--- src/rtl/ofmap_write_packer_pkg.sv ---
// Shared widths, FSM encoding and default map size for the ofmap write packer.
// Latency: n/a (definitions only).
// Backpressure: n/a.
package ofmap_write_packer_pkg;
  localparam int DRAM_DATA_W       = 64;
  localparam int PIX_W             = 8;
  localparam int PIX_PER_WORD      = 8;
  localparam int DEFAULT_NUM_WORDS = 151;

  typedef enum logic [1:0] {
    ST_IDLE  = 2'd0,
    ST_PACK  = 2'd1,
    ST_DRAIN = 2'd2,
    ST_DONE  = 2'd3
  } state_t;
endpackage

--- src/rtl/packer_fifo.sv ---
// Small FIFO holding packed 64-bit words between the packer and the DRAM port.
// Latency: a pushed word is visible at head_dat the cycle after the push.
// Backpressure: push ignored when full unless a pop happens the same cycle.
module packer_fifo #(
  parameter int AW = 2,
  parameter int DW = 64
) (
  input  logic          clk,
  input  logic          rst_n,
  input  logic          clr,
  input  logic          push,
  input  logic [DW-1:0] push_dat,
  input  logic          pop,
  output logic [DW-1:0] head_dat,
  output logic          full,
  output logic          empty
);
  localparam int DEPTH = 1 << AW;

  logic [DW-1:0] mem_q [DEPTH];
  logic [AW-1:0] wr_ptr_q, wr_ptr_d;
  logic [AW-1:0] rd_ptr_q, rd_ptr_d;
  logic [AW:0]   cnt_q, cnt_d;
  logic          do_push, do_pop;

  assign full     = (cnt_q == (AW+1)'(DEPTH));
  assign empty    = (cnt_q == '0);
  assign head_dat = mem_q[rd_ptr_q];
  assign do_pop   = pop && !empty;
  assign do_push  = push && (!full || do_pop);

  // Pointer and occupancy update; clear wins over push/pop.
  always_comb begin
    wr_ptr_d = wr_ptr_q;
    rd_ptr_d = rd_ptr_q;
    cnt_d    = cnt_q;
    if (clr) begin
      wr_ptr_d = '0;
      rd_ptr_d = '0;
      cnt_d    = '0;
    end else begin
      if (do_push) wr_ptr_d = wr_ptr_q + AW'(1);
      if (do_pop)  rd_ptr_d = rd_ptr_q + AW'(1);
      if (do_push && !do_pop)      cnt_d = cnt_q + (AW+1)'(1);
      else if (do_pop && !do_push) cnt_d = cnt_q - (AW+1)'(1);
    end
  end

  // Control state flops.
  always_ff @(posedge clk or negedge rst_n) begin
    if (!rst_n) begin
      wr_ptr_q <= '0;
      rd_ptr_q <= '0;
      cnt_q    <= '0;
    end else begin
      wr_ptr_q <= wr_ptr_d;
      rd_ptr_q <= rd_ptr_d;
      cnt_q    <= cnt_d;
    end
  end

  // Storage array; contents are don't-care while empty, so no reset.
  always_ff @(posedge clk) begin
    if (do_push && !clr) mem_q[wr_ptr_q] <= push_dat;
  end
endmodule

--- src/rtl/ofmap_write_packer.sv ---
// Packs 8-bit pooled pixels into 64-bit words and writes them to consecutive DRAM addresses.
// Latency: 8th pixel accepted at edge E -> DRAMwriteEn high after edge E+1 (FIFO empty, no stall).
// Backpressure: dram_stall holds the FIFO; pix_ready drops only for a lane-7 pixel while the FIFO is full.
module ofmap_write_packer
  import ofmap_write_packer_pkg::*;
#(
  parameter int NUM_WORDS = DEFAULT_NUM_WORDS,
  parameter int BASE_ADDR = 0,
  parameter int ADDR_W    = 10,
  parameter int FIFO_AW   = 2
) (
  input  logic                   clk,
  input  logic                   rst_n,
  input  logic                   start,
  input  logic                   pix_valid,
  input  logic [PIX_W-1:0]       pix_data,
  output logic                   pix_ready,
  input  logic                   flush,
  input  logic                   dram_stall,
  output logic                   DRAMwriteEn,
  output logic [ADDR_W-1:0]      DRAMwriteAddr,
  output logic [DRAM_DATA_W-1:0] DRAMwriteData,
  output logic                   done
);
  localparam int                CNT_W     = $clog2(NUM_WORDS + 1);
  localparam int                IDX_W     = $clog2(PIX_PER_WORD);
  localparam logic [IDX_W-1:0]  LAST_LANE = IDX_W'(PIX_PER_WORD - 1);
  localparam logic [ADDR_W-1:0] BASE      = ADDR_W'(BASE_ADDR);
  localparam logic [CNT_W-1:0]  LAST_CNT  = CNT_W'(NUM_WORDS - 1);

  state_t                 state_q, state_d;
  logic [IDX_W-1:0]       idx_q, idx_d;
  logic [DRAM_DATA_W-1:0] buf_q, buf_d;
  logic [CNT_W-1:0]       push_cnt_q, push_cnt_d;
  logic [CNT_W-1:0]       wr_cnt_q, wr_cnt_d;
  logic                   en_q, en_d;
  logic [ADDR_W-1:0]      addr_q, addr_d;
  logic [DRAM_DATA_W-1:0] data_q, data_d;
  logic                   done_q, done_d;

  logic                   in_pack, accept, lane7, flush_req;
  logic                   fifo_push, fifo_pop, fifo_full, fifo_empty;
  logic [DRAM_DATA_W-1:0] packed_word, fifo_head;

  assign in_pack   = (state_q == ST_PACK);
  assign pix_ready = in_pack && !(fifo_full && idx_q == LAST_LANE);
  assign accept    = pix_valid && pix_ready;
  assign lane7     = accept && (idx_q == LAST_LANE);
  // A flush with an empty assembly word is a no-op unless a pixel lands in it this cycle.
  assign flush_req = in_pack && flush && (idx_q != '0 || accept);
  assign fifo_pop  = !start && !fifo_empty && !dram_stall;
  assign fifo_push = !start && (lane7 || (flush_req && (!fifo_full || fifo_pop)));

  // Merge the incoming pixel into its lane; lanes not yet written stay zero.
  always_comb begin
    packed_word = buf_q;
    if (accept) packed_word[{idx_q, 3'b000} +: PIX_W] = pix_data;
  end

  // Next-state for packing, counters, FSM and the registered DRAM port.
  always_comb begin
    idx_d      = idx_q;
    buf_d      = buf_q;
    push_cnt_d = push_cnt_q;
    wr_cnt_d   = wr_cnt_q;
    state_d    = state_q;
    en_d       = fifo_pop;
    addr_d     = addr_q;
    data_d     = data_q;
    done_d     = (state_q == ST_DONE) && !start;
    if (start) begin
      idx_d      = '0;
      buf_d      = '0;
      push_cnt_d = '0;
      wr_cnt_d   = '0;
      addr_d     = BASE;
      state_d    = ST_PACK;
    end else begin
      if (fifo_push) begin
        idx_d      = '0;
        buf_d      = '0;
        push_cnt_d = push_cnt_q + CNT_W'(1);
      end else if (accept) begin
        idx_d = idx_q + IDX_W'(1);
        buf_d = packed_word;
      end
      if (fifo_pop) begin
        wr_cnt_d = wr_cnt_q + CNT_W'(1);
        addr_d   = BASE + ADDR_W'(wr_cnt_q);
        data_d   = fifo_head;
      end
      case (state_q)
        ST_PACK:  if (fifo_push && push_cnt_q == LAST_CNT) state_d = ST_DRAIN;
        ST_DRAIN: if (fifo_pop && wr_cnt_q == LAST_CNT)    state_d = ST_DONE;
        default:  state_d = state_q;
      endcase
    end
  end

  // All control and output registers.
  always_ff @(posedge clk or negedge rst_n) begin
    if (!rst_n) begin
      state_q    <= ST_IDLE;
      idx_q      <= '0;
      buf_q      <= '0;
      push_cnt_q <= '0;
      wr_cnt_q   <= '0;
      en_q       <= 1'b0;
      addr_q     <= BASE;
      data_q     <= '0;
      done_q     <= 1'b0;
    end else begin
      state_q    <= state_d;
      idx_q      <= idx_d;
      buf_q      <= buf_d;
      push_cnt_q <= push_cnt_d;
      wr_cnt_q   <= wr_cnt_d;
      en_q       <= en_d;
      addr_q     <= addr_d;
      data_q     <= data_d;
      done_q     <= done_d;
    end
  end

  assign DRAMwriteEn   = en_q;
  assign DRAMwriteAddr = addr_q;
  assign DRAMwriteData = data_q;
  assign done          = done_q;

  packer_fifo #(
    .AW (FIFO_AW),
    .DW (DRAM_DATA_W)
  ) u_fifo (
    .clk      (clk),
    .rst_n    (rst_n),
    .clr      (start),
    .push     (fifo_push),
    .push_dat (packed_word),
    .pop      (fifo_pop),
    .head_dat (fifo_head),
    .full     (fifo_full),
    .empty    (fifo_empty)
  );
endmodule
--- config.mk ---
export PLATFORM = asap7
export DESIGN_NAME = ofmap_write_packer
export DESIGN_NICKNAME = d
export VERILOG_FILES = /design/src/rtl/ofmap_write_packer_pkg.sv /design/src/rtl/packer_fifo.sv /design/src/rtl/ofmap_write_packer.sv
export SDC_FILE = /design/constraint.sdc
export NUM_CORES = 1
export LEC_CHECK = 0
export BUFFER_PORTS_ARGS = -buffer_cell BUFx2_ASAP7_75t_R
export CORE_MARGIN = 1
export CORE_UTILIZATION = 49
export CORNER = BC
export DETAILED_ROUTE_END_ITERATION = 16
export GPL_ROUTABILITY_DRIVEN = 0
export HOLD_SLACK_MARGIN = 12.0
export PLACE_DENSITY = 0.74
export SYNTH_ARGS = -nofsm -noshare
export SYNTH_HDL_FRONTEND = slang
export SYNTH_SLANG_ARGS = --single-unit
--- constraint.sdc ---
# times in ps, capacitances in fF
create_clock -name clk -period 680 [get_ports clk]
set_clock_uncertainty 10 [all_clocks]
set_input_delay 102 -clock clk [delete_from_list [all_inputs] [get_ports clk]]
set_output_delay 102 -clock clk [all_outputs]
set_load 5 [all_outputs]
; ---- Word-level counts from Yosys, hierarchy flattened
; Memory sizes are Yosys's and may differ from the RTL's. A register that Yosys moved wholly into a read port is not among the register bits.
; Cells that the tools add are included.
[op_classes]
add_sub_neg = 8
shifts = 2
n_bitwise = 1
n_reduce_logical = 41
eq_ne = 9
mux = 27
[ops]
columns = operator, count
row1 = two-way mux 64 bit, 4
row2 = bitwise mux 64 bit, 1
row3 = variable shift 8 x 8 -> 64 bit (first input constant), 1
row4 = indexed part select 8 x 8 -> 64 bit, 1
row5 = two-way mux 8 bit, 4
row6 = two-way mux 10 bit, 2
row7 = logical AND 1 bit, 18
row8 = two-way mux 3 bit, 6
row9 = adder 8 x 1 -> 8 bit (second input constant), 2
row10 = equality test 8 bit (second input constant), 2
row11 = two-way mux 2 bit, 7
row12 = nonzero test 3 bit, 4
row13 = logical NOT 1 bit, 8
row14 = negation 6 -> 8 bit, 1
row15 = nonzero test 2 bit, 4
row16 = adder 3 x 1 -> 3 bit (second input constant), 2
row17 = equality test 3 bit (second input constant), 2
row18 = adder 2 x 1 -> 2 bit (second input constant), 2
row19 = equality test 2 bit (second input constant), 2
row20 = logical OR 1 bit, 4
row21 = one-hot mux 2 bit (2 select lines), 1
row22 = logical NOT 3 bit, 1
row23 = inequality test 3 x 2 -> 1 bit (second input constant), 1
row24 = inequality test 3 bit (second input constant), 1
row25 = other kinds (6), 7
[totals]
memories = 1
ramBits = 256
ff_bits = 104
output_inout_bits = 77
word_cells = 100
[mem_list]
columns = name, words, width, rd, rd_clocked_by_memory_dff, wr, line
row1 = u_fifo.mem_q, 4, 64, 1, 1, 1, packer_fifo.sv:20  ; logic [DW-1:0] mem_q [DEPTH];

; ---- Longest topological paths before layout
; Gate-level depths: netlist of the first run.
[depth]
depth_word = 16
mapped_depth = 9

; ---- Hierarchy
; Synthesis of the first run repeated with hierarchy kept, for this count alone.
[unflattened]
cells_unflattened = 2258
hier_area_um2 = 295.318
[by_module_without_submodules]
columns = module, cells_each, area_per_inst_um2, instances, seq_area_each_um2
row1 = packer_fifo, 1467, 182.469, 1, 77.303
row2 = ofmap_write_packer, 791, 112.849, 1, 60.274

; ---- Worst setup path before layout of the first run
; Ideal clock, no wire load.
[synth_path]
path_type = input port to flip-flop
start = input port start
end = register wr_cnt_q[7]
t_required_ps = 655.4
cell_stages = 7
setup_slack_ps = 400.4
t_arrival_ps = 254.9
path_buffers = 1
cell_sequence = OR2x2 -> AO21x1 -> BUFx2 -> OR4x1 -> OR3x1 -> XOR2x2 -> AND2x2
[synth_between]
elab_chain_cells = 4
[synth_lines]
columns = item, line
row1 = start: declaration, ofmap_write_packer.sv:14  ; input logic start,
row2 = logical NOT 1 bit, ofmap_write_packer.sv:51  ; assign fifo_pop = !start && !fifo_empty && !dram_stall;
row3 = logical AND 1 bit (2 in a row), ofmap_write_packer.sv:51
row4 = nonzero test 2 bit (no source line), --
row5 = end signal: assignment, ofmap_write_packer.sv:117  ; wr_cnt_q <= wr_cnt_d;
row6 = end: declaration, ofmap_write_packer.sv:35  ; logic [CNT_W-1:0] wr_cnt_q, wr_cnt_d;
; Parallel ways exist; a longest one is shown, timed or not.
; A chain may end at the register's enable or synchronous reset.

; ---- Final worst setup path of the first run
[layout_path]
start = input port start
end = memory u_fifo.mem_q[1][27]
[layout_between]
elab_chain_cells = 11
[layout_lines]
columns = item, line
row1 = logical NOT 1 bit *, "packer_fifo.sv:64, ofmap_write_packer.sv:51, ofmap_write_packer.sv:52"
row2 = logical AND 1 bit (2 in a row), ofmap_write_packer.sv:51
row3 = logical OR 1 bit, ofmap_write_packer.sv:52  ; assign fifo_push = !start && (lane7 || (flush_req && (!fifo_full || fifo_pop)));
row4 = logical AND 1 bit, ofmap_write_packer.sv:52
row5 = logical OR 1 bit, ofmap_write_packer.sv:52
row6 = logical AND 1 bit, ofmap_write_packer.sv:52
row7 = logical AND 1 bit, packer_fifo.sv:30  ; assign do_push = push && (!full || do_pop);
row8 = logical AND 1 bit *, packer_fifo.sv:64  ; if (do_push && !clr) mem_q[wr_ptr_q] <= push_dat;
row9 = two-way mux 1 bit *, packer_fifo.sv:64
row10 = two-way mux 1 bit (implied by the code) *, packer_fifo.sv:64
row11 = end: declaration, packer_fifo.sv:20
; Mark *: on every way between the ends. The rest lies on a longest branch, timed or not.

==> results.txt, run 1 <==
simple-gate share of the synthesized area = 0.193
Vias = 17.5k
CP endpoint kind = register
total grt overflow = 0
number of max-cap violations = 0
post_cts resized = 0
status = complete, no violations
Initial Util = 0.494
CTS Buffer Depth = 3
worst path required time = 729 ps
Syn Inst Count = 2,021
Worst setup SP type = input pin
Main synth FF type = DFFHQNx1
crit path time final = 393 ps
via/cell ratio = 7.41
Core Rows = 88
Ant. Diodes = 0
CTS clk-pin slew, worst paths = 13 ps
vias in the first global route = 15.9k
I/O pin count = 91
Leak = 170 nW
Avg WL per Cell = 2.16 um
Setup Viol. Count Final = 0
Worst VDD drop = 3.09 mV
HP Start = DRAMwriteData[5]
largest net degree at the start of global routing = 145
CP max FO = 48
Detailed Routing Iterations Pass 1 = 6
All-Layer GR Usage = 0.0912
synth top area cells = DFFHQNx1 (27%), DFFASRHQNx1 (23%), NAND2x1 (11%)
leading area contributor after synthesis = DFFHQNx1
Die Span Y = 25.9 um
count leader, synth = NAND2x1
placed cell count = 2,322
first-pass GRT wire length = 8130 um
worst slew pin tran = 284 ps
CTS tree = done
die width = 25.9 um
CTS Buf Count = 22
Slew Viols, Final = 0
Root Driver = BUFx8
adder-cell share of the synthesized area = 0
RSZ-0062 raised after global routing = no
Finished Layout Cells = 2,362
largest family of logic cells by synthesized area = compound AO/OA/AOI/OAI gates
Synth Register Bits = 422
top cell type's share of synthesized area = 0.267
port bufs = 88
Yosys cell types = 35
clk sinks = 422
drt drc = 0
FF-to-FF setup slack = 294 ps
Worst R2R End = u_fifo.mem_q[2][39]
complex-gate fraction of the synthesized area = 0.230
WP data arrival = 443 ps
Synthesis Warnings = 1
M3 wire len = 2540 um
dpl hpwl = 3030 um
Synth-to-Final Area Change = 6.39%
post-route ant nets = 0
Sum Neg Setup Slack = 0 ps
post-route cell area = 297 sq um
Post-CTS Setup Inserts = 0
Highest Clock Rate = 2.54 GHz
Hold EP = DRAMwriteData[5]
critical path type = in2reg
ratio of cells with drive above 1 in the final layout = 0.338
M2 wire length = 2050 um
top cells by count, synth = NAND2x1 (361), OA21x2 (293), DFFHQNx1 (256), INVx1 (222), DFFASRHQNx1 (166)
worst skew pair latency = 73 ps
slew margin rel. = 0.114
routed wire length = 5110 um
Final Hold Vio Count = 0
M4 WL post-DR = 429 um
post-route clock period utilization = 0.578
sequential area share after synthesis = 0.493
cts hold-fix bufs = 0
Hold Crit Class = reg2reg
H-tree levels = 1
Avg Inst Size Synth = 0.138 sq um
XOR/XNOR share of the synthesized area = 0.00574
initial DRC count = 359
Area after DPL = 288 sq um
die area = 669 sq um
P per Cell Area = 11,000 nW/um^2
fin nets = 2,184
Reg2Reg Launch Point = u_fifo.cnt_q[0]
core area = 566 sq um
Post-Syn Area = 279 sq um
share of flip-flops with an asynchronous set or reset = 0.393
Worst R2R Path Depth = 7
hold depth = 1
## registers in the layout (all words and copies together), names as in the netlist
signal	cells
push_cnt_q	8
u_fifo.rd_ptr_q	2
u_fifo.cnt_q	3
state_q	2
DRAMwriteData	64
wr_cnt_q	8
idx_q	3
buf_q	64
DRAMwriteEn	1
u_fifo.mem_q	256
done	1
DRAMwriteAddr	8
u_fifo.wr_ptr_q	2
## placed cells by master, fill, tap and decap left out, drive strengths merged, types with 68 or more instances in the layout
cell type | Yosys | routed
OA21 | 293 | 293
AND2 | 147 | 147
BUF | 145 | 137
NAND2 | 361 | 361
DFFASRHQN | 166 | 166
INV | 222 | 229
AOI21 | 68 | 68
TIEHI | 1 | 166
DFFHQN | 256 | 256
AO21 | 105 | 105
OA211 | 129 | 129
## layer usage
| layer | share of wire | GRT usage | vias to the layer above |
|---|---|---|---|
| M1 | - | - | 6663 |
| M4 | 0.084 | 0.0144 | 93 |
| M3 | 0.50 | 0.192 | 849 |
| M5 | 0.017 | 0.0132 | 2 |
| M2 | 0.40 | 0.224 | 9890 |
| M6 | 0.00020 | 0 | 0 |
| M7 | 0 | 0 | - |
## worst max-delay path, stage by stage
cell and delay [ps]:
BUFx2 27, INVx1 67, NAND3x2 31, OR4x2 94, BUFx6f 46, NAND2x1 19
OA21x2 18
## area by class of cell
| cell class | count | area (sq um) |
|---|---|---|
| Fill cell | 2832 | 269 |
| Tie cell | 168 | 7.35 |
| Multi-Input combinational cell | 1230 | 120 |
| Sequential cell | 422 | 138 |
| Clock inverter | 7 | 0.612 |
| Clock buffer | 33 | 8.56 |
| Inverter | 222 | 9.74 |
| Tap cell | 176 | 5.13 |
| Timing Repair Buffer | 104 | 8.24 |
## metrics by stage
stage	hold slack (ps)	total power [mW]	util	setup slack [ps]
after global routing	30.4	3.37	0.525	284
after floorplan	27.6	2.46	-	400
after global placement	29.0	2.60	0.509	228
after CTS	29.6	3.28	0.525	301
after detailed placement	29.3	2.62	0.509	225
final	29.3	3.27	0.525	287
## cells by family (layout without fill, tap and decap cells)
logic type | Yosys count | in the layout
AOI/OAI and AO/OA | 613 | 613
buffers and inverters | 367 | 366
other | 2 | 168
xor gates and xnor gates | 10 | 10
DFF | 422 | 422
and+or+nand+nor | 607 | 607
## power breakdown
part	internal, mW	switching [mW]
Sequential	1.32	0.212
Combinational	0.581	0.476
Clock	0.357	0.325
Total	2.26	1.01
## worst max path at each step
stage	from	to	slack, ps	cells after the start
3_3_place_gp	start	u_fifo.mem_q[2][33]	228	7
4_1_cts	start	u_fifo.mem_q[2][48]	301	7
3_5_place_dp	start	u_fifo.mem_q[2][51]	225	7
6_report	start	u_fifo.mem_q[1][27]	287	7
5_1_grt	start	u_fifo.mem_q[3][51]	284	7
2_1_floorplan	start	wr_cnt_q[7]	400	7
Power figures use the tool's default switching activity.
==> run 2, diff against run 1 <==
--- a/config.mk
+++ b/config.mk
@@ -12,7 +12,7 @@
 export DETAILED_ROUTE_END_ITERATION = 16
 export GPL_ROUTABILITY_DRIVEN = 0
 export HOLD_SLACK_MARGIN = 12.0
-export PLACE_DENSITY = 0.74
+export PLACE_DENSITY = 0.76
 export SYNTH_ARGS = -nofsm -noshare
 export SYNTH_HDL_FRONTEND = slang
 export SYNTH_SLANG_ARGS = --single-unit
==> constraint.sdc (replaced) <==
# times in ps, capacitances in fF
create_clock -name clk -period 350 [get_ports clk]
set_clock_uncertainty 10 [all_clocks]
set_input_delay 52.5 -clock clk [delete_from_list [all_inputs] [get_ports clk]]
set_output_delay 52.5 -clock clk [all_outputs]
set_load 5 [all_outputs]
==> results.txt, run 2 (same netlist as run 1, synthesis figures left out) <==
core area = 566 sq um (unchanged)
M2 wire length = 2030 um (-0.88%)
Worst path slowest cell = DFFASRHQNx1
CTS tree = done
total grt overflow = 0 (unchanged)
H-tree levels = 1 (unchanged)
CTS Buffer Depth = 3 (unchanged)
Initial Util = 0.494 (unchanged)
Reg2Reg Launch Point = u_fifo.cnt_q[0]
dpl hpwl = 3090 um (+2.2%)
Worst setup SP type = register
delay of the slowest critical-path stage = 58 ps (-36 ps)
initial DRC count = 324 (-9.7%)
Detailed Routing Iterations Pass 1 = 4 (-2)
worst slew pin tran = 344 ps (+60.0 ps)
slew margin rel. = -0.0736 (-0.188)
Vias = 17.4k (-0.44%)
critical path type = reg2reg
clk sinks = 422 (unchanged)
hold depth = 3 (+2)
HP Start = pix_data[7]
highest-count cells in the layout ignoring fill and taps = NAND2x1 (361), OA21x2 (293), DFFHQNx1 (256)
largest net degree at the start of global routing = 131 (-9.7%)
drt drc = 0 (unchanged)
post-route clock period utilization = 0.864
Largest Register = u_fifo.mem_q
P per Cell Area = 21,100 nW/um^2 (+92%)
die width = 25.9 um (unchanged)
CP max FO = 60 (+25%)
Die Span Y = 25.9 um (unchanged)
Synth-to-Final Area Change = 7.49%
Slew Viols, Final = 17 (+17)
port bufs = 88 (unchanged)
Root Driver = BUFx8
Hold Crit Class = in2reg
filler cell count = 2,809 (-0.81%)
Ant. Diodes = 0 (unchanged)
Area after DPL = 290 sq um (+0.79%)
All-Layer GR Usage = 0.0904 (-0.000729)
Sum Neg Setup Slack = 0 ps (unchanged)
Hold EP = buf_q[15]
fin nets = 2,207 (+1.1%)
M4 WL post-DR = 471 um (+9.8%)
total power = 6.33 mW (+94%)
Avg WL per Cell = 2.13 um (-1.6%)
WP data arrival = 344 ps (-98 ps)
post-route ant nets = 0 (unchanged)
Final Hold Vio Count = 0 (unchanged)
ratio of cells with drive above 1 in the final layout = 0.345 (+0.00689)
vias in the first global route = 15.7k (-1.2%)
Highest Clock Rate = 3.31 GHz
routed wire length = 5080 um (-0.65%)
M3 wire len = 2490 um (-2.2%)
Worst VDD drop = 6.25 mV (+100%)
crit path time final = 302 ps
I/O pin count = 91 (unchanged)
FF-to-FF setup slack = 48 ps (-247 ps)
Worst R2R End = DRAMwriteData[38]
failing checks = slew limit
Worst R2R Path Depth = 4 (-3)
die area = 669 sq um (unchanged)
number of max-cap violations = 0 (unchanged)
Core Rows = 88 (unchanged)
worst skew pair latency = 75 ps (about the same)
status = complete, but fails checks
post-route cell area = 300 sq um (+1.0%)
max FFs per register = 256 (unchanged)
Setup Viol. Count Final = 0 (unchanged)
CTS Buf Count = 22 (unchanged)
CP endpoint kind = register
crit-path cells = AND2x2 -> AO21x2 -> BUFx6f -> AOI21x1
first-pass GRT wire length = 8090 um (-0.49%)
commonest non-fill, non-tap cell in the layout = NAND2x1
via/cell ratio = 7.30 (-1.4%)
RSZ-0062 raised after global routing = no
Leak = 174 nW (+2.1%)
worst path required time = 392 ps (-337 ps)
CTS clk-pin slew, worst paths = 22 ps (+9 ps)
-- run 2: how the worst max path moves through the flow --
stage               startpoint             endpoint  slack [ps]  depth (start not counted)
3_3_place_gp             start   u_fifo.wr_ptr_q[1]          63                          9
2_1_floorplan         idx_q[2]  u_fifo.mem_q[0][47]         110                          8
6_report       u_fifo.cnt_q[0]    DRAMwriteData[38]          48                          4
4_1_cts               idx_q[0]            pix_ready          49                          3
5_1_grt               idx_q[0]            buf_q[28]          43                          6
3_5_place_dp             start            buf_q[31]          58                          8
-- run 2: per-stage QoR --
step,setup WS (ps),hold slack [ps],util,cells
CTS,48.6,13.8,0.530,2384
global placement,63.2,29.3,0.513,2336
finish,47.7,14.1,0.531,2385
floorplan,110,25.6,-,2187
detailed placement,58.0,29.3,0.513,2336
global route,42.8,13.8,0.531,2385
-- run 2: timing repair --
item	CTS	global route
hold buffers	8	1
setup buffers	0	0
hold endpoints to repair	34	1
resized for setup	0	0
-- run 2: worst max-delay path: cells and delay by family, from the launching register on --
family	cells	cell delay, ps
compound gates	2	57
buf+inv	1	23
flops	1	58
simple gates	1	25
-- run 2: where the power goes --
part	total, mW	internal, mW	switching [mW]
Combinational	2.06	1.13	0.925
Clock	1.30	0.666	0.637
Sequential	2.97	2.56	0.411
Total	6.33	4.36	1.97
-- run 2: cell type report --
class / instances / area, sq um / area share
Clock buffer: 34 / 8.30 / 0.0276
Timing Repair Buffer: 127 / 11.2 / 0.0372
Tie cell: 168 / 7.35 / 0.0245
Tap cell: 176 / 5.13 / 0.0171
Inverter: 222 / 9.74 / 0.0324
Clock inverter: 6 / 1.02 / 0.00340
Multi-Input combinational cell: 1230 / 120 / 0.399
Sequential cell: 422 / 138 / 0.458
-- run 2: metal layers --
layer / part of all wire / vias to the layer above / GRT usage
M7: 0 / - / 0
M6: 0 / 0 / 0
M5: 0.016 / 0 / 0.0125
M4: 0.093 / 89 / 0.0151
M3: 0.49 / 904 / 0.188
M2: 0.40 / 9718 / 0.225
M1: - / 6709 / -
